Note: the PDK is modified. The flow below ran on IHP SG13G2 with a modified .lib file, in which the cells' delays, pin capacitances and power were randomly rescaled. The results are therefore not those of the original IHP SG13G2. The other PDK files (.lef, .gds, wire RC) are unchanged.

File: config.mk
export PLATFORM = ihp-sg13g2
export DESIGN_NAME = pwm_envelope_gen
export DESIGN_NICKNAME = d
export VERILOG_FILES = /design/src/rtl/pwm_envelope_gen_pkg.sv /design/src/rtl/pwm_envelope_gen_switch_debounce.sv /design/src/rtl/pwm_envelope_gen.sv
export SDC_FILE = /design/constraint.sdc
export NUM_CORES = 1
export LEC_CHECK = 0
export BUFFER_PORTS_ARGS = -buffer_cell sg13g2_buf_4
export CAP_MARGIN = 20
export CORE_ASPECT_RATIO = 1.1
export CORE_UTILIZATION = 60
export DETAILED_ROUTE_END_ITERATION = 12
export LIB_FILES = /design/modified/sg13g2_stdcell_typ_1p20V_25C.lib
export PLACE_DENSITY = 0.85
export SLEW_MARGIN = 20
export SYNTH_ARGS = -nofsm -noshare
export SYNTH_HDL_FRONTEND = slang
export SYNTH_SLANG_ARGS = --single-unit
File: constraint.sdc
create_clock -name sysclk -period 1.6 [get_ports sysclk]
set_input_delay 0.16 -clock sysclk [delete_from_list [all_inputs] [get_ports sysclk]]
set_output_delay 0.16 -clock sysclk [all_outputs]
set_load 0.01 [all_outputs]
File: src/rtl/pwm_envelope_gen_pkg.sv
// rtl/pwm_envelope_gen_pkg.sv - shared encodings and sizing for the PWM envelope generator
package pwm_envelope_gen_pkg;

  localparam int CNT_W_DEFAULT = 6;

  typedef enum logic [1:0] {
    ST_IDLE = 2'b00,
    ST_RUN  = 2'b01,
    ST_FADE = 2'b10
  } state_t;

  typedef enum logic [1:0] {
    MODE_SQUARE   = 2'b00,
    MODE_TRIANGLE = 2'b01,
    MODE_SAW      = 2'b10,
    MODE_FULL     = 2'b11
  } mode_t;

  // Duty word needs one extra bit so that "always on" (2^CNT_W) is representable.
  function automatic int duty_w(input int cnt_w);
    return cnt_w + 1;
  endfunction

endpackage

File: src/rtl/pwm_envelope_gen_switch_debounce.sv
// rtl/pwm_envelope_gen_switch_debounce.sv - synchronizer plus stability-counter debouncer for a raw switch
module switch_debounce #(
  parameter int DEBOUNCE_W = 16
) (
  input  logic sysclk,
  input  logic reset,
  input  logic raw,
  output logic clean
);

  logic                  r_sync1;
  logic                  r_sync2;
  logic                  r_clean;
  logic [DEBOUNCE_W-1:0] r_cnt;

  // Two-flop synchronizer for the asynchronous switch input.
  always_ff @(posedge sysclk or posedge reset) begin
    if (reset) begin
      r_sync1 <= 1'b0;
      r_sync2 <= 1'b0;
    end else begin
      r_sync1 <= raw;
      r_sync2 <= r_sync1;
    end
  end

  // Accept a new level only after it has disagreed with the clean value for the full counter span.
  always_ff @(posedge sysclk or posedge reset) begin
    if (reset) begin
      r_cnt   <= '0;
      r_clean <= 1'b0;
    end else if (r_sync2 == r_clean) begin
      r_cnt <= '0;
    end else if (&r_cnt) begin
      r_clean <= r_sync2;
      r_cnt   <= '0;
    end else begin
      r_cnt <= r_cnt + 1'b1;
    end
  end

  assign clean = r_clean;

endmodule

File: src/rtl/pwm_envelope_gen.sv
// rtl/pwm_envelope_gen.sv - carrier counter, waveform shaping and IDLE/RUN/FADE duty sequencing
module pwm_envelope_gen
  import pwm_envelope_gen_pkg::*;
#(
  parameter int CNT_W      = CNT_W_DEFAULT,
  parameter int DEBOUNCE_W = 16,
  parameter int FADE_STEP  = 4
) (
  input  logic             sysclk,
  input  logic             reset,
  input  logic             enable_sw,
  input  logic [1:0]       mode_sw,
  output logic [CNT_W-1:0] carrier_cnt,
  output logic [CNT_W:0]   duty_cycle,
  output logic             duty_update,
  output logic             enable_clean,
  output logic [1:0]       state
);

  localparam int                DUTY_W = duty_w(CNT_W);
  localparam logic [DUTY_W-1:0] FULL   = DUTY_W'(1 << CNT_W);
  localparam logic [DUTY_W-1:0] STEP   = DUTY_W'(FADE_STEP);
  localparam logic [CNT_W-1:0]  Q1     = CNT_W'(1 << (CNT_W - 2));
  localparam logic [CNT_W-1:0]  Q3     = CNT_W'(3 << (CNT_W - 2));
  localparam logic [CNT_W-1:0]  HALF   = CNT_W'(1 << (CNT_W - 1));

  logic [CNT_W-1:0]  r_carrier;
  logic [1:0]        r_mode_s1;
  logic [1:0]        r_mode_s2;
  mode_t             r_mode;
  logic [CNT_W-1:0]  r_phase;
  logic [CNT_W-1:0]  r_amp;
  logic [DUTY_W-1:0] r_duty;
  logic              r_update;
  state_t            r_state;

  logic              w_tick;
  logic              w_clean;
  state_t            w_next_state;
  logic [DUTY_W-1:0] w_duty_next;
  logic [DUTY_W-1:0] w_target;

  switch_debounce #(
    .DEBOUNCE_W(DEBOUNCE_W)
  ) u_enable_debounce (
    .sysclk(sysclk),
    .reset (reset),
    .raw   (enable_sw),
    .clean (w_clean)
  );

  assign w_tick = &r_carrier;

  // Free-running carrier shared with the downstream comparators.
  always_ff @(posedge sysclk or posedge reset) begin
    if (reset) begin
      r_carrier <= '0;
    end else begin
      r_carrier <= r_carrier + 1'b1;
    end
  end

  // Mode select: synchronize, then latch only while idle or at a waveform cycle boundary.
  always_ff @(posedge sysclk or posedge reset) begin
    if (reset) begin
      r_mode_s1 <= 2'b00;
      r_mode_s2 <= 2'b00;
      r_mode    <= MODE_SQUARE;
    end else begin
      r_mode_s1 <= mode_sw;
      r_mode_s2 <= r_mode_s1;
      if (r_state == ST_IDLE || (w_tick && (&r_phase))) begin
        r_mode <= mode_t'(r_mode_s2);
      end
    end
  end

  // Waveform phase and square amplitude advance once per carrier period while active.
  always_ff @(posedge sysclk or posedge reset) begin
    if (reset) begin
      r_phase <= '0;
      r_amp   <= '0;
    end else if (r_state == ST_IDLE || (w_tick && w_next_state == ST_IDLE)) begin
      r_phase <= '0;
      r_amp   <= '0;
    end else if (w_tick) begin
      r_phase <= r_phase + 1'b1;
      if (&r_phase) begin
        r_amp <= r_amp + 1'b1;
      end
    end
  end

  // Shape the target duty for the current phase; triangle falling half is 2*(~phase).
  always_comb begin
    w_target = '0;
    case (r_mode)
      MODE_SQUARE: begin
        if (r_phase >= Q1 && r_phase < Q3) begin
          w_target = {1'b0, r_amp};
        end
      end
      MODE_TRIANGLE: begin
        if (r_phase < HALF) begin
          w_target = {r_phase, 1'b0};
        end else begin
          w_target = {~r_phase, 1'b0};
        end
      end
      MODE_SAW:  w_target = {1'b0, r_phase};
      MODE_FULL: w_target = FULL;
      default:   w_target = '0;
    endcase
  end

  // Sequencer: every decision and duty load happens only at the period tick.
  always_comb begin
    w_next_state = r_state;
    w_duty_next  = r_duty;
    if (w_tick) begin
      case (r_state)
        ST_IDLE: begin
          w_duty_next = '0;
          if (w_clean) begin
            w_next_state = ST_RUN;
            w_duty_next  = w_target;
          end
        end
        ST_RUN: begin
          if (w_clean) begin
            w_duty_next = w_target;
          end else begin
            w_next_state = ST_FADE;
          end
        end
        ST_FADE: begin
          if (w_clean) begin
            w_next_state = ST_RUN;
            w_duty_next  = w_target;
          end else if (r_duty <= STEP) begin
            w_next_state = ST_IDLE;
            w_duty_next  = '0;
          end else begin
            w_duty_next = r_duty - STEP;
          end
        end
        default: begin
          w_next_state = ST_IDLE;
          w_duty_next  = '0;
        end
      endcase
    end
  end

  // State, duty register and the change pulse that marks a new duty word.
  always_ff @(posedge sysclk or posedge reset) begin
    if (reset) begin
      r_state  <= ST_IDLE;
      r_duty   <= '0;
      r_update <= 1'b0;
    end else begin
      r_state  <= w_next_state;
      r_duty   <= w_duty_next;
      r_update <= (w_duty_next != r_duty);
    end
  end

  assign carrier_cnt  = r_carrier;
  assign duty_cycle   = r_duty;
  assign duty_update  = r_update;
  assign enable_clean = w_clean;
  assign state        = r_state;

endmodule

File: ihp-sg13g2_excerpts/config.mk
# From ihp-sg13g2/config.mk (excerpt)
# A value set with ?= is a default, which the design's own settings replace.
export DONT_USE_CELLS += \
sg13g2_lgcp_1 \
sg13g2_sighold \
sg13g2_slgcp_1 \
sg13g2_dfrbp_2
export IO_PLACER_V ?= Metal2
export IO_PLACER_H ?= Metal3
export CORE_MARGIN ?= 17.5
export PLACE_DENSITY ?= 0.65
export MIN_ROUTING_LAYER    ?= Metal2
export MAX_ROUTING_LAYER    ?= Metal5
File: ihp-sg13g2_excerpts/tech.lef
# From ihp-sg13g2/lef/sg13g2_tech.lef (excerpt)
LAYER Metal2
  TYPE ROUTING ;
  DIRECTION VERTICAL ;
  PITCH 0.48 ;
  WIDTH 0.20 ;
END Metal2
LAYER Metal3
  TYPE ROUTING ;
  DIRECTION HORIZONTAL ;
  PITCH 0.42 ;
  WIDTH 0.20 ;
END Metal3
LAYER Metal4
  TYPE ROUTING ;
  DIRECTION VERTICAL ;
  PITCH 0.48 ;
  WIDTH 0.20 ;
END Metal4
LAYER Metal5
  TYPE ROUTING ;
  DIRECTION HORIZONTAL ;
  PITCH 0.42 ;
  WIDTH 0.20 ;
END Metal5
# From ihp-sg13g2/lef/sg13g2_stdcell.lef (excerpt)
SITE CoreSite
  CLASS CORE ;
  SIZE 0.48 BY 3.78 ;
END CoreSite
File: ihp-sg13g2_excerpts/setRC.tcl
# From ihp-sg13g2/setRC.tcl (excerpt)
# Resistance in kohm and capacitance in pF, per um of wire. Final timing uses extracted values instead.
set_layer_rc -layer Metal2 -resistance 2.53519E-03 -capacitance 1.69121E-04
set_layer_rc -layer Metal3 -resistance 1.54329E-03 -capacitance 1.82832E-04
set_layer_rc -layer Metal4 -resistance 6.31424E-04 -capacitance 1.66454E-04
set_layer_rc -layer Metal5 -resistance 6.84051E-04 -capacitance 8.57431E-05
set_wire_rc -signal -resistance 2.07259E-03 -capacitance 1.73072E-04
set_wire_rc -clock -resistance 2.48603E-03 -capacitance 1.44812E-04
File: ihp-sg13g2_excerpts/modified/cells.lib
/* Modified .lib (not the original IHP SG13G2 values) */
/* Excerpt of the modified library that the flow read. It holds, for a selection of cell families,
   the type with the most total area after synthesis of the first run. It also covers part of the
   worst setup path after layout of the first run. Delay tables are given for some arcs of that
   path, cut to the rows and columns near its slews and loads. Where several tables fit an arc's
   edges, the slowest sets its delay; tables that set no delay on this path are left out. The other
   tables are samples, cut to their first index points. Other cells, attributes and tables are
   omitted. */
/* /design/modified/sg13g2_stdcell_typ_1p20V_25C.lib (modified) */
library (sg13g2_stdcell_typ_1p20V_25C) {
  delay_model : table_lookup;
  capacitive_load_unit (1,pf);
  leakage_power_unit : "1pW";
  time_unit : "1ns";
  voltage_unit : "1V";
  nom_voltage : 1.2;
  power_lut_template (POWER_7x7ds1) {
    variable_1 : input_transition_time;
    variable_2 : total_output_net_capacitance;
  }
  lu_table_template (TIMING_DELAY_7x7ds1) {
    variable_1 : input_net_transition;
    variable_2 : total_output_net_capacitance;
  }
  power_lut_template (passive_POWER_7x1ds1) {
    variable_1 : input_transition_time;
  }
  cell (sg13g2_a221oi_1) {
    area : 14.5152;
    cell_leakage_power : 426.211;
    pin (Y) {
      direction : "output";
      function : "!((A1*A2)+(B1*B2)+C1)";
      timing () {
        related_pin : "A1";
        timing_sense : negative_unate;
        timing_type : combinational;
        when : "(A2 * B1 * !B2 * !C1)";
        cell_rise (TIMING_DELAY_7x7ds1) {
          index_1 ("0.0186, 0.0966, 0.174");
          index_2 ("0.001, 0.0234, 0.039");
          values ( \
            "0.0982468, 0.282762, 0.409327", \
            "0.124326, 0.310776, 0.437656", \
            "0.142426, 0.331893, 0.459042" \
          );
        }
      }
    }
    pin (A1) {
      direction : "input";
      capacitance : 0.00240291;
    }
    pin (A2) {
      direction : "input";
      capacitance : 0.002432;
    }
    pin (B1) {
      direction : "input";
      capacitance : 0.00236887;
    }
    pin (B2) {
      direction : "input";
      capacitance : 0.00244668;
    }
    pin (C1) {
      direction : "input";
      capacitance : 0.00231328;
    }
  }
  cell (sg13g2_and2_1) {
    area : 9.072;
    cell_leakage_power : 407.326;
    pin (X) {
      direction : "output";
      function : "(A*B)";
      timing () {
        related_pin : "A";
        timing_sense : positive_unate;
        timing_type : combinational;
        cell_rise (TIMING_DELAY_7x7ds1) {
          index_1 ("0.0186, 0.0966");
          index_2 ("0.001, 0.0234, 0.039");
          values ( \
            "0.0570158, 0.116171, 0.153755", \
            "0.084699, 0.144691, 0.18221" \
          );
        }
      }
    }
    pin (A) {
      direction : "input";
      capacitance : 0.00188149;
    }
    pin (B) {
      direction : "input";
      capacitance : 0.00187673;
    }
  }
  cell (sg13g2_buf_1) {
    area : 7.2576;
    cell_leakage_power : 295.65;
    pin (X) {
      direction : "output";
      function : "A";
      timing () {
        related_pin : "A";
        timing_sense : positive_unate;
        timing_type : combinational;
        cell_fall (TIMING_DELAY_7x7ds1) {
          index_1 ("0.0966, 0.174, 0.3294");
          index_2 ("0.001, 0.0234");
          values ( \
            "0.0794976, 0.132186", \
            "0.0980415, 0.152022", \
            "0.123434, 0.180968" \
          );
        }
      }
    }
    pin (A) {
      direction : "input";
      capacitance : 0.00160701;
    }
  }
  cell (sg13g2_dfrbpq_1) {
    area : 48.9888;
    cell_leakage_power : 1480.5;
    pin (Q) {
      direction : "output";
      function : "IQ";
      timing () {
        related_pin : "CLK";
        timing_sense : non_unate;
        timing_type : rising_edge;
        cell_fall (TIMING_DELAY_7x7ds1) {
          index_1 ("0.0186, 0.0966, 0.174");
          index_2 ("0.0234, 0.039");
          values ( \
            "0.198662, 0.231544", \
            "0.23451, 0.267523", \
            "0.258502, 0.291478" \
          );
        }
      }
    }
    pin (CLK) {
      direction : "input";
      capacitance : 0.00199417;
      internal_power () {
        rise_power (passive_POWER_7x1ds1) {
          index_1 ("0.0186, 0.0966");
          values ( \
            "0.0196633, 0.0189757" \
          );
        }
      }
    }
    pin (D) {
      direction : "input";
      capacitance : 0.00102213;
    }
    pin (RESET_B) {
      direction : "input";
      capacitance : 0.0036624;
    }
    ff (IQ,IQN) {
      clear : "RESET_B'";
      clocked_on : "CLK";
      next_state : "D";
    }
  }
  cell (sg13g2_inv_1) {
    area : 5.4432;
    cell_leakage_power : 172.629;
    pin (Y) {
      direction : "output";
      function : "!(A)";
      timing () {
        related_pin : "A";
        timing_sense : negative_unate;
        timing_type : combinational;
        cell_rise (TIMING_DELAY_7x7ds1) {
          index_1 ("0.0186, 0.0966, 0.174");
          index_2 ("0.001, 0.0234, 0.039");
          values ( \
            "0.0224155, 0.0925376, 0.139669", \
            "0.0434184, 0.138843, 0.187853", \
            "0.0539106, 0.175523, 0.230248" \
          );
        }
      }
    }
    pin (A) {
      direction : "input";
      capacitance : 0.00278143;
    }
  }
  cell (sg13g2_mux2_1) {
    area : 18.144;
    cell_leakage_power : 431.093;
    pin (X) {
      direction : "output";
      function : "(!S*A0)+(S*A1)";
      timing () {
        related_pin : "A0";
        timing_sense : positive_unate;
        timing_type : combinational;
        cell_rise (TIMING_DELAY_7x7ds1) {
          index_1 ("0.0186, 0.0966, 0.174");
          index_2 ("0.001, 0.0234");
          values ( \
            "0.108867, 0.206182", \
            "0.157805, 0.255578", \
            "0.191107, 0.290111" \
          );
        }
      }
    }
    pin (A0) {
      direction : "input";
      capacitance : 0.00225225;
    }
    pin (A1) {
      direction : "input";
      capacitance : 0.00233653;
    }
    pin (S) {
      direction : "input";
      capacitance : 0.00409075;
    }
  }
  cell (sg13g2_nand2_1) {
    area : 7.2576;
    cell_leakage_power : 208.801;
    pin (Y) {
      direction : "output";
      function : "!(A*B)";
    }
    pin (A) {
      direction : "input";
      capacitance : 0.00230874;
    }
    pin (B) {
      direction : "input";
      capacitance : 0.0023825;
    }
  }
  cell (sg13g2_nand4_1) {
    area : 10.8864;
    pin (Y) {
      direction : "output";
      function : "!(A*B*C*D)";
      timing () {
        related_pin : "B";
        timing_sense : negative_unate;
        timing_type : combinational;
        cell_fall (TIMING_DELAY_7x7ds1) {
          index_1 ("0.0966, 0.174, 0.3294");
          index_2 ("0.001, 0.0234");
          values ( \
            "0.117496, 0.340282", \
            "0.139799, 0.37703", \
            "0.172023, 0.443862" \
          );
        }
      }
    }
    pin (A) {
      direction : "input";
      capacitance : 0.00229682;
    }
    pin (B) {
      direction : "input";
      capacitance : 0.00240827;
    }
    pin (C) {
      direction : "input";
      capacitance : 0.00242326;
    }
    pin (D) {
      direction : "input";
      capacitance : 0.00239947;
    }
  }
  cell (sg13g2_nor2_1) {
    area : 7.2576;
    cell_leakage_power : 146.775;
    pin (Y) {
      direction : "output";
      function : "!(A+B)";
      timing () {
        related_pin : "A";
        timing_sense : negative_unate;
        timing_type : combinational;
        cell_rise (TIMING_DELAY_7x7ds1) {
          index_1 ("0.0186, 0.0966");
          index_2 ("0.001, 0.0234");
          values ( \
            "0.0515959, 0.212688", \
            "0.080701, 0.250969" \
          );
        }
      }
      internal_power () {
        related_pin : "B";
        rise_power (POWER_7x7ds1) {
          index_1 ("0.0186, 0.0966");
          index_2 ("0.001, 0.0234, 0.039");
          values ( \
            "0.00392906, 0.00466396, 0.00466837", \
            "0.00378234, 0.00421842, 0.0042809" \
          );
        }
      }
    }
    pin (A) {
      direction : "input";
      capacitance : 0.00243254;
    }
    pin (B) {
      direction : "input";
      capacitance : 0.00233525;
    }
  }
  cell (sg13g2_o21ai_1) {
    area : 9.072;
    cell_leakage_power : 369.789;
    pin (Y) {
      direction : "output";
      function : "!((A1+A2)*B1)";
      timing () {
        related_pin : "A1";
        timing_sense : negative_unate;
        timing_type : combinational;
        cell_rise (TIMING_DELAY_7x7ds1) {
          index_1 ("0.0186, 0.0966");
          index_2 ("0.001, 0.0234, 0.039");
          values ( \
            "0.0648363, 0.216918, 0.321054", \
            "0.0924879, 0.248351, 0.352762" \
          );
        }
      }
    }
    pin (A1) {
      direction : "input";
      capacitance : 0.00367499;
    }
    pin (A2) {
      direction : "input";
      capacitance : 0.00364125;
    }
    pin (B1) {
      direction : "input";
      capacitance : 0.0034985;
    }
  }
  cell (sg13g2_or4_1) {
    area : 14.5152;
    cell_leakage_power : 228.361;
    pin (X) {
      direction : "output";
      function : "(A+B+C+D)";
      timing () {
        related_pin : "A";
        timing_sense : positive_unate;
        timing_type : combinational;
        cell_fall (TIMING_DELAY_7x7ds1) {
          index_1 ("0.0966, 0.174");
          index_2 ("0.001, 0.0234");
          values ( \
            "0.299639, 0.422233", \
            "0.326273, 0.449749" \
          );
        }
      }
    }
    pin (A) {
      direction : "input";
      capacitance : 0.00251021;
    }
    pin (B) {
      direction : "input";
      capacitance : 0.00242224;
    }
    pin (C) {
      direction : "input";
      capacitance : 0.00239046;
    }
    pin (D) {
      direction : "input";
      capacitance : 0.00231082;
    }
  }
  cell (sg13g2_xor2_1) {
    area : 14.5152;
    cell_leakage_power : 279.074;
    pin (X) {
      direction : "output";
      function : "(A^B)";
      timing () {
        related_pin : "A";
        timing_sense : positive_unate;
        timing_type : combinational;
        when : "!B";
        cell_fall (TIMING_DELAY_7x7ds1) {
          index_1 ("0.0186, 0.0966");
          index_2 ("0.001, 0.0234, 0.039");
          values ( \
            "0.08941, 0.152174, 0.188296", \
            "0.118914, 0.182712, 0.219013" \
          );
        }
      }
      internal_power () {
        related_pin : "B";
        rise_power (POWER_7x7ds1) {
          index_1 ("0.0186, 0.0966");
          index_2 ("0.001, 0.0234, 0.039");
          values ( \
            "0.0106128, 0.00998748, 0.00966418", \
            "0.00957203, 0.00948912, 0.00928024" \
          );
        }
      }
    }
    pin (A) {
      direction : "input";
      capacitance : 0.00528565;
    }
    pin (B) {
      direction : "input";
      capacitance : 0.00472476;
    }
  }
}
# results with the modified .lib
-- After elaboration in Yosys (flattened, before gate mapping)
Cells that the tools add are included.
- flip-flop bits (word level): 53
- logic and storage cells: 68
- $add $sub $neg: 5
- magnitude comparators: 4
- equality and inequality tests: 7
- multiplexer cells: 22
- bitwise logic cells: 2
- reductions and logical operators: 15
- operators with widths (cell ; count):
    $mux W7 ; 6
    $mux W6 ; 6
    $mux W16 ; 2
    $pmux W7 S4 ; 1
    $pmux W7 S3 ; 1
    $add A6 B1 Y6 const B ; 3
    $reduce_and A17 Y1 ; 1
    $add A16 B1 Y16 const B ; 1
    $reduce_and A16 Y1 ; 1
    $lt A6 B6 Y1 const B ; 2
    $reduce_and A6 Y1 ; 2
    $mux W2 ; 5
    $le A7 B3 Y1 const B ; 1
    $ne A7 B7 Y1 ; 1
    $sub A7 B3 Y7 const B ; 1
    $eq A2 B2 Y1 const B ; 3
    $ge A6 B5 Y1 const B ; 1
    $logic_not A2 Y1 ; 3
    $not A6 Y6 ; 1
    $pmux W2 S3 ; 1
    $eq A2 B1 Y1 const B ; 2
    $reduce_bool A2 Y1 ; 2
    $logic_and A1 B1 Y1 ; 3
    $logic_or A1 B1 Y1 ; 2
    3 further kinds ; 3

-- Logic depth before layout (Yosys ltp)
Gate-level depths: netlist of the first run.
- word-level depth: 10
- mapped depth: 8
- mapped depth without buffers: 6

-- Cells and area by module
A second synthesis of the first run with hierarchy kept.
- cell total of the unflattened synthesis: 303
- area, all modules: 5212.5 um2
- modules (own cells, without submodules) (module ; times used ; cells each ; area each (um2) ; sequential area each (um2)):
    pwm_envelope_gen ; 1 ; 221 ; 3626.7 ; 1665.6
    switch_debounce ; 1 ; 82 ; 1585.8 ; 930.8

-- Worst setup path before layout of the first run
Ideal clock, no wire load.
- path kind: register to register
- from: reg r_carrier[0] (netlist: carrier_cnt[0])
- to: reg r_update (netlist: duty_update)
- library setup time: 122 ps
- arrival time: 1280 ps
- data required time: 1478 ps
- path slack: 198 ps
- cell stages (with the launch flop): 8
- buffers on the path: 1
- period minus slack after synthesis: 1402 ps
- cells stage by stage: dfrbpq_1 -> and4_1 -> buf_1 -> nand4_1 -> a21o_1 -> nand4_1 -> nand4_1 -> or4_1
- word-level cells in the longest chain between the ends: 3
- ends and longest elaborated chain (element ; line ; RTL):
    start: declaration ; pwm_envelope_gen.sv:27 ; logic [CNT_W-1:0] r_carrier;
    start signal: assignment ; pwm_envelope_gen.sv:59 ; r_carrier <= r_carrier + 1'b1;
    $reduce_and A6 Y1 ; pwm_envelope_gen.sv:52 ; assign w_tick = &r_carrier;
    $mux W7 ; pwm_envelope_gen.sv:120 ; if (w_tick) begin
    $ne A7 B7 Y1 ; pwm_envelope_gen.sv:164 ; r_update <= (w_duty_next != r_duty);
    end signal: assignment ; pwm_envelope_gen.sv:164 ;
    end: declaration ; pwm_envelope_gen.sv:34 ; logic r_update;
No other way between the ends.
A chain may end at the register's enable or synchronous reset.

-- Worst setup path after layout of the first run
- from: reg r_phase[5]
- to: reg r_update (netlist: duty_update)
- word-level cells in the longest chain between the ends: 8
- ends and longest elaborated chain (element ; line ; RTL):
    start: declaration ; pwm_envelope_gen.sv:31 ; logic [CNT_W-1:0] r_phase;
    start signal: assignment ; pwm_envelope_gen.sv:87 ; r_phase <= r_phase + 1'b1;
    $ge A6 B5 Y1 or $lt A6 B6 Y1 (tied branches) ; pwm_envelope_gen.sv:99 ; if (r_phase >= Q1 && r_phase < Q3) begin
    $logic_and A1 B1 Y1 ; pwm_envelope_gen.sv:99 ;
    $mux W6 ; pwm_envelope_gen.sv:99 ;
    $pmux W7 S4 (*) ; pwm_envelope_gen.sv:97 ; case (r_mode)
    $mux W7, on equally long branches ; pwm_envelope_gen.sv:137, pwm_envelope_gen.sv:124, pwm_envelope_gen.sv:130 ;
    $pmux W7 S3 (*) ; pwm_envelope_gen.sv:121 ; case (r_state)
    $mux W7 (*) ; pwm_envelope_gen.sv:120 ;
    $ne A7 B7 Y1 (*) ; pwm_envelope_gen.sv:164 ;
Mark *: on every way between the ends. The rest lies on a longest branch, timed or not.

-- Cells and area after synthesis of the first run, for the excerpt's cell types
- instances and area (cell ; count ; area of all instances (um2)):
    dfrbpq_1 ; 53 ; 2596.4
    xor2_1 ; 20 ; 290.3
    nor2_1 ; 36 ; 261.3
    nand2_1 ; 27 ; 196.0
    o21ai_1 ; 16 ; 145.2
    nand4_1 ; 13 ; 141.5
    a221oi_1 ; 9 ; 130.6
    buf_1 ; 14 ; 101.6
    inv_1 ; 14 ; 76.2
    mux2_1 ; 4 ; 72.6
    and2_1 ; 5 ; 45.4
    or4_1 ; 2 ; 29.0
    types not in the excerpt (17) ; 98 ; 1070.4
    all cells ; 311 ; 5156.4

-- Slew, load and delay along the final worst setup path of the first run
With extracted wires. A load is pins plus wire; the timer also models wire resistance, so a delay can differ from the table's value at that load.
- path kind: register to register
- clock arrival at the launching flip-flop: 0.1995 ns
- arc by arc (cell ; arc ; edges ; input wire delay (ns) ; slew at the input (ns) ; fanout ; output load (pF) ; arc delay (ns) ; arrival at the output (ns)):
    dfrbpq_1 ; CLK -> Q ; rise -> fall ; 0.0000 ; 0.0398 ; 8 ; 0.0322 ; 0.2265 ; 0.4260
    buf_1 ; A -> X ; fall -> fall ; 0.0007 ; 0.0989 ; 3 ; 0.0156 ; 0.1143 ; 0.5410
    xor2_1 ; A -> X ; fall -> fall ; 0.0001 ; 0.0538 ; 1 ; 0.0042 ; 0.1116 ; 0.6528
    a221oi_1 ; A1 -> Y ; fall -> rise ; 0.0000 ; 0.0585 ; 2 ; 0.0128 ; 0.2093 ; 0.8621
    a221oi_1 ; A2 -> Y ; rise -> fall ; 0.0003 ; 0.2027 ; 1 ; 0.0050 ; 0.1287 ; 0.9911
    a221oi_1 ; C1 -> Y ; fall -> rise ; 0.0000 ; 0.0892 ; 1 ; 0.0045 ; 0.1041 ; 1.0952
    nand4_1 ; B -> Y ; rise -> fall ; 0.0000 ; 0.1244 ; 1 ; 0.0060 ; 0.1761 ; 1.2713
    or4_1 ; A -> X ; fall -> fall ; 0.0001 ; 0.1320 ; 1 ; 0.0017 ; 0.3158 ; 1.5872
- arrival time: 1.5872 ns
- data required time: 1.6823 ns
- path slack: 0.0951 ns

# results with the modified .lib
==> results.toml, run 1 <==
[worst_setup_path]
slowest_delay_ps = 320
required_ps = 1680
worstPathCellList = "buf_1, xor2_1, a221oi_1, a221oi_1, a221oi_1, nand4_1, or4_1"
reg2regPathDepth = 7
critPathArrivalTime_ps = 1590
worstSetupEndpointType = "register"
startpoint_type = "register"
crit_fanout = 8
critical-path-slowest-cell = "or4_1"
cp_top_family = "simple AND/OR/NAND/NOR gates"
crit_top_cell = "a221oi_1"
crit_cells = 7
critPathBufInv = 1
crit_type = "reg2reg"

[layout]
fillerInstances = 408
final_cell_area_um2 = 5750
area_growth_pct = 11.5
drive_above_1_share = 0.109
multiInputGateArea_um2 = 2370
ff_latch_area_um2 = 2600
diodes = 0
nNetsFinal = 363

[global_route]
grt_pass1_vias = 2327
antenna_found_initial = 0
grt_first_pass_wirelength_mm = 14.2
grt_overflow = 0
grt_start_max_net_pins = 9
grt_usage = 0.0761

[power]
p_int_mw = 3.70
p_seq_frac = 0.807
peakVddDrop_uv = 5180
comb_power_share = 0.013
p_per_area_nw_per_um2 = 687
sw_frac_of_total = 0.0643
clockPowerShare = 0.180
leakage_nw = 388
switching_power_uw = 254

[detailed_routing]
dr.pass1.iters = 6
wl_metal3_mm = 3.48
first_iter_violations = 200
antenna_left = 0
top_layer = "Metal4"
totalWireLength_mm = 8.55
drc = 0
vias_per_cell = 6.49
route.metal4.wl_um = 456
wl_metal2_mm = 4.62
vias = 2330
wl_per_cell_um = 23.8

[clocking]
cts_root_buffer = "buf_4"
cts_buffers = 9
clk_pin_slew_worst_paths_ps = 40
cts_buffer_depth = 2
tritoncts = "built"
cts.sinks = 53
ctsHtreeMaxLevel = 3
insertion_delay_ps = 200
hold_buffers = 0

[synth]
synthesis.nets = 316
synthTopCellsByArea = "dfrbpq_1, xor2_1, nor2_1, xnor2_1, nand2_1"
yosysUniqueCellTypes = 29
synth_seq_cells = 53
synth_area_per_cell_um2 = 16.6
ys_seq_area_frac = 0.504
yosysMostFrequentCell = "dfrbpq_1"
yosysWarningCount = 1
ys.flop_type = "dfrbpq_1"
synth_top_area_share = 0.504
syn_area_um2 = 5160
ys_top_cells_by_count = "dfrbpq_1, nor2_1, nand2_1, xor2_1, xnor2_1"
synth_area_leader_cell = "dfrbpq_1"
syn-instance-count = 311

[sta]
setup_viol = 0
tightestPinTransition_ps = 269
finalCritPeriodShare = 0.941
fanout_violations = 0
fmax_mhz = 664
maxSlewViolCount = 0
finClkSkew_ps = 7.82
min_period_ps = 1500
finalHoldViolCount = 0
maxSlewHeadroom = 0.893
rsz0062_at_grt = "no"
tns_ps = 0

[floorplan]
fp-row-count = 25
core_um2 = 8300
taps = 0
die_h_um = 132
pin_count = 22
die_x_um = 123
start_util = 0.621
dieArea_um2 = 16300

[outcome]
outcome = "completed"

[placed_design]
hpwl_mm = 6.61
gp_congestion = 0.474
place_area_um2 = 5550
io_buffers = 21

[worst_hold_path]
whs_path_depth = 1
min_path_type = "in2reg"

[run]
drv_cap = 0
-- routing by layer --
| layer | global-route usage | up-vias |
|---|---|---|
| Metal3 | 0.109 | 76 |
| Metal4 | 0.00378 | 0 |
| Metal2 | 0.205 | 1047 |
| Metal5 | 0 | - |
| Metal1 | - | 1207 |
-- layout make-up --
cell class,count,area share
inverters,14,0.0133
repair buffers,54,0.0950
flip-flops and latches,53,0.452
clock buffers,12,0.0275
multi-input cells,226,0.413
-- path summary, 6_finish.rpt --
kind / slack [ps] / startpoint / to
max reg2reg: 100 / r_phase[5]$_DFFE_PP0P_ / duty_update$_DFF_PP0_
min reg2reg: 180 / r_mode_s1[1]$_DFF_PP0_ / r_mode_s2[1]$_DFF_PP0_
min in group asynchronous: 270 / reset / r_amp[5]$_DFFE_PP0P_
min: 40 / mode_sw[0] / r_mode_s1[0]$_DFF_PP0_
max: 100 / r_phase[5]$_DFFE_PP0P_ / duty_update$_DFF_PP0_
max in group asynchronous: 960 / reset / u_enable_debounce.r_cnt[14]$_DFF_PP0_
-- what timing repair did --
item / in CTS / in global routing
setup endpoints to repair: 0 / 9
setup buffers: 0 / 2
gates resized for setup: 0 / 3
-- placed cells by master (no fill, tap or decap), types with 5 or more instances in the layout --
cell type,instances
a21o_1,8
a21oi_1,12
a221oi_1,9
and2_1,5
buf_1,32
buf_4,30
dfrbpq_1,53
inv_1,14
nand2_1,27
nand3_1,14
nand4_1,13
nor2_1,36
nor2b_1,7
nor3_1,10
o21ai_1,16
xnor2_1,18
xor2_1,20
-- registers in the layout (all words and copies together) (netlist names) --
| signal | cells |
|---|---|
| carrier_cnt | 6 |
| duty_cycle | 7 |
| duty_update | 1 |
| r_amp | 6 |
| r_mode | 2 |
| r_mode_s1 | 2 |
| r_mode_s2 | 2 |
| r_phase | 6 |
| state | 2 |
| u_enable_debounce.clean | 1 |
| u_enable_debounce.r_cnt | 16 |
| u_enable_debounce.r_sync1 | 1 |
| u_enable_debounce.r_sync2 | 1 |
-- kinds of logic after synthesis --
logic type / count (synthesis) / share of synthesized area
muxes: 4 / 0.0141
xor gates and xnor gates: 38 / 0.107
DFF: 53 / 0.504
and+or+nand+nor: 136 / 0.233
AOI/OAI and AO/OA: 48 / 0.101
buffers and inverters: 32 / 0.0415
-- power groups by stage --
stage | Sequential [mW] | Clock, mW | Combinational [mW]
after CTS | 3.19 | 0.725 | 0.0505
after floorplan | 3.22 | 0 | 0.0279
after global placement | 3.23 | 0 | 0.0486
after detailed placement | 3.23 | 0 | 0.0506
after global routing | 3.19 | 0.781 | 0.0550
final | 3.19 | 0.712 | 0.0501
-- through the flow --
step           hold slack (ps)  power (mW)  worst slack (ps)   util  cells
6_report                  41.9        3.95              95.1  0.693    359
5_1_grt                   7.74        4.02              1.63  0.693    359
4_1_cts                   30.9        3.97              66.6  0.687    357
3_5_place_dp               174        3.28              92.0  0.668    345
3_3_place_gp               174        3.27               163  0.668    345
2_1_floorplan              173        3.25               198      -    311
(Power assumes the default switching activity.)
==> run 2, diff against run 1 <==
- CORE_UTILIZATION: 60 -> 52
- PLACE_DENSITY: 0.85 -> 0.75
# results with the modified .lib
==> run 2 against run 1 <==
  * Core utilization is 9.0 points lower
  * Die area is 11% higher
  * Setup slack worse by 2.0 ps
  * Maximum frequency is 0.13% lower
  * Clock power is 1% higher
  * Critical path depth stayed put
  * Sequential power hardly changed
  * Global-route usage is 0.67 points lower
  * Hold slack worse by 1.6 ps
  * Combinational power is 2% higher
  * Clock-buffer cell count stayed put
  * Via count is 0.86% higher
  * Critical endpoint unchanged
  * Largest cell class unchanged
==> results.toml, run 2 (synthesis results as in run 1) <==
[power]
peakVddDrop_uv = 8210
leakage_nw = 543
p_per_area_nw_per_um2 = 681
power_mw = 3.96

[worst_setup_path]
worstPathCellList = "buf_1, xor2_1, a221oi_1, a221oi_1, a221oi_1, nand4_1, or4_1"
crit_fanout = 8
required_ps = 1680
critical-path-slowest-cell = "or4_1"
worstSetupEndpointType = "register"
crit_type = "reg2reg"
slowest_delay_ps = 320
critPathBufInv = 1
startpoint_type = "register"
cp_top_family = "simple AND/OR/NAND/NOR gates"
critPathArrivalTime_ps = 1590
crit_top_cell = "a221oi_1"

[layout]
area_growth_pct = 12.8
largest_register = "u_enable_debounce.r_cnt"
ff_latch_area_um2 = 2600
drive_above_1_share = 0.114
final_common_cell = "dfrbpq_1"
multiInputGateArea_um2 = 2370
diodes = 0
fillerInstances = 501
layout_common_cells = "dfrbpq_1, buf_1, nor2_1"
nNetsFinal = 372
final_cell_area_um2 = 5820
largest_reg_flops = 16

[detailed_routing]
route.metal4.wl_um = 420
first_iter_violations = 250
wl_per_cell_um = 23.1
top_layer = "Metal4"
wl_metal2_mm = 4.49
dr.pass1.iters = 4
drc = 0
wl_metal3_mm = 3.60
totalWireLength_mm = 8.52
antenna_left = 0
vias_per_cell = 6.39
vias = 2350

[placed_design]
hpwl_mm = 6.35
io_buffers = 21
gp_congestion = 0.473
place_area_um2 = 5570

[floorplan]
pin_count = 22
fp-row-count = 27
start_util = 0.534
die_x_um = 130
dieArea_um2 = 18100
core_um2 = 9650
die_h_um = 139
taps = 0

[sta]
maxSlewHeadroom = 0.889
finalCritPeriodShare = 0.942
setup_viol = 0
finalHoldViolCount = 0
min_period_ps = 1510
tightestPinTransition_ps = 278
finClkSkew_ps = 8.06
fmax_mhz = 664
fanout_violations = 0
maxSlewViolCount = 0

[run]
drv_cap = 0

[clocking]
tritoncts = "built"
clk_pin_slew_worst_paths_ps = 40
cts.sinks = 53
cts_buffer_depth = 2
hold_buffers = 0
cts_root_buffer = "buf_4"
cts_buffers = 9
insertion_delay_ps = 200
ctsHtreeMaxLevel = 3

[global_route]
grt_first_pass_wirelength_mm = 14.4
grt_usage = 0.0694
antenna_found_initial = 0
grt_pass1_vias = 2341
grt_start_max_net_pins = 9
grt_overflow = 0

[worst_hold_path]
min_path_type = "in2reg"

[outcome]
outcome = "completed"
-- run 2: report_power, final --
| group | internal [mW] | switching, mW | total, mW |
|---|---|---|---|
| sequential | 3.18 | 0.00733 | 3.19 |
| clock | 0.487 | 0.234 | 0.721 |
| combinational | 0.0286 | 0.0225 | 0.0511 |
-- run 2: repair_timing --
item / CTS / global route
resized for setup: 0 / 3
setup buffers: 0 / 9
endpoints found under the setup margin: 0 / 10
-- run 2: worst reg2reg max path, stage by stage (launching register included) --
cell      delay (ps)
dfrbpq_1         240
buf_1            150
xor2_1           100
a221oi_1         190
a221oi_1         110
a221oi_1         100
nand4_1          170
or4_1            320
-- run 2: path summary, 6_finish.rpt --
kind / from / end / slack, ps / depth (start not counted)
worst max-delay path: r_phase[5]$_DFFE_PP0P_ / duty_update$_DFF_PP0_ / 90 / 7
worst min-delay path: mode_sw[1] / r_mode_s1[1]$_DFF_PP0_ / 40 / 1
worst max register to register: r_phase[5]$_DFFE_PP0P_ / duty_update$_DFF_PP0_ / 90 / 7
worst min register to register: r_mode_s1[0]$_DFF_PP0_ / r_mode_s2[0]$_DFF_PP0_ / 180 / 0
max in group asynchronous: reset / duty_cycle[1]$_DFF_PP0_ / 850 / 5
min in group asynchronous: reset / u_enable_debounce.r_cnt[4]$_DFF_PP0_ / 260 / 2
-- run 2: final cells by class --
class	instances	area share
clock buffers	12	0.0271
inverters	14	0.0131
multi-input cells	226	0.408
flip-flops and latches	53	0.446
repair buffers	63	0.106
-- run 2: through the flow --
step | cells | setup slack, ps | setup TNS (ps) | util | hold slack (ps)
global route | 368 | -27.7 | -27.7 | 0.603 | 8.47
floorplan | 311 | 198 | 0 | - | 173
detailed placement | 347 | 72.6 | 0 | 0.577 | 174
CTS | 359 | 64.5 | 0 | 0.593 | 29.2
global placement | 347 | 138 | 0 | 0.577 | 175
finish | 368 | 93.1 | 0 | 0.603 | 40.3
-- run 2: layer usage --
layer   up-vias  GRT usage
Metal2     1045      0.191
Metal4        0    0.00158
Metal5        -          0
Metal1     1222          -
Metal3       83     0.0982
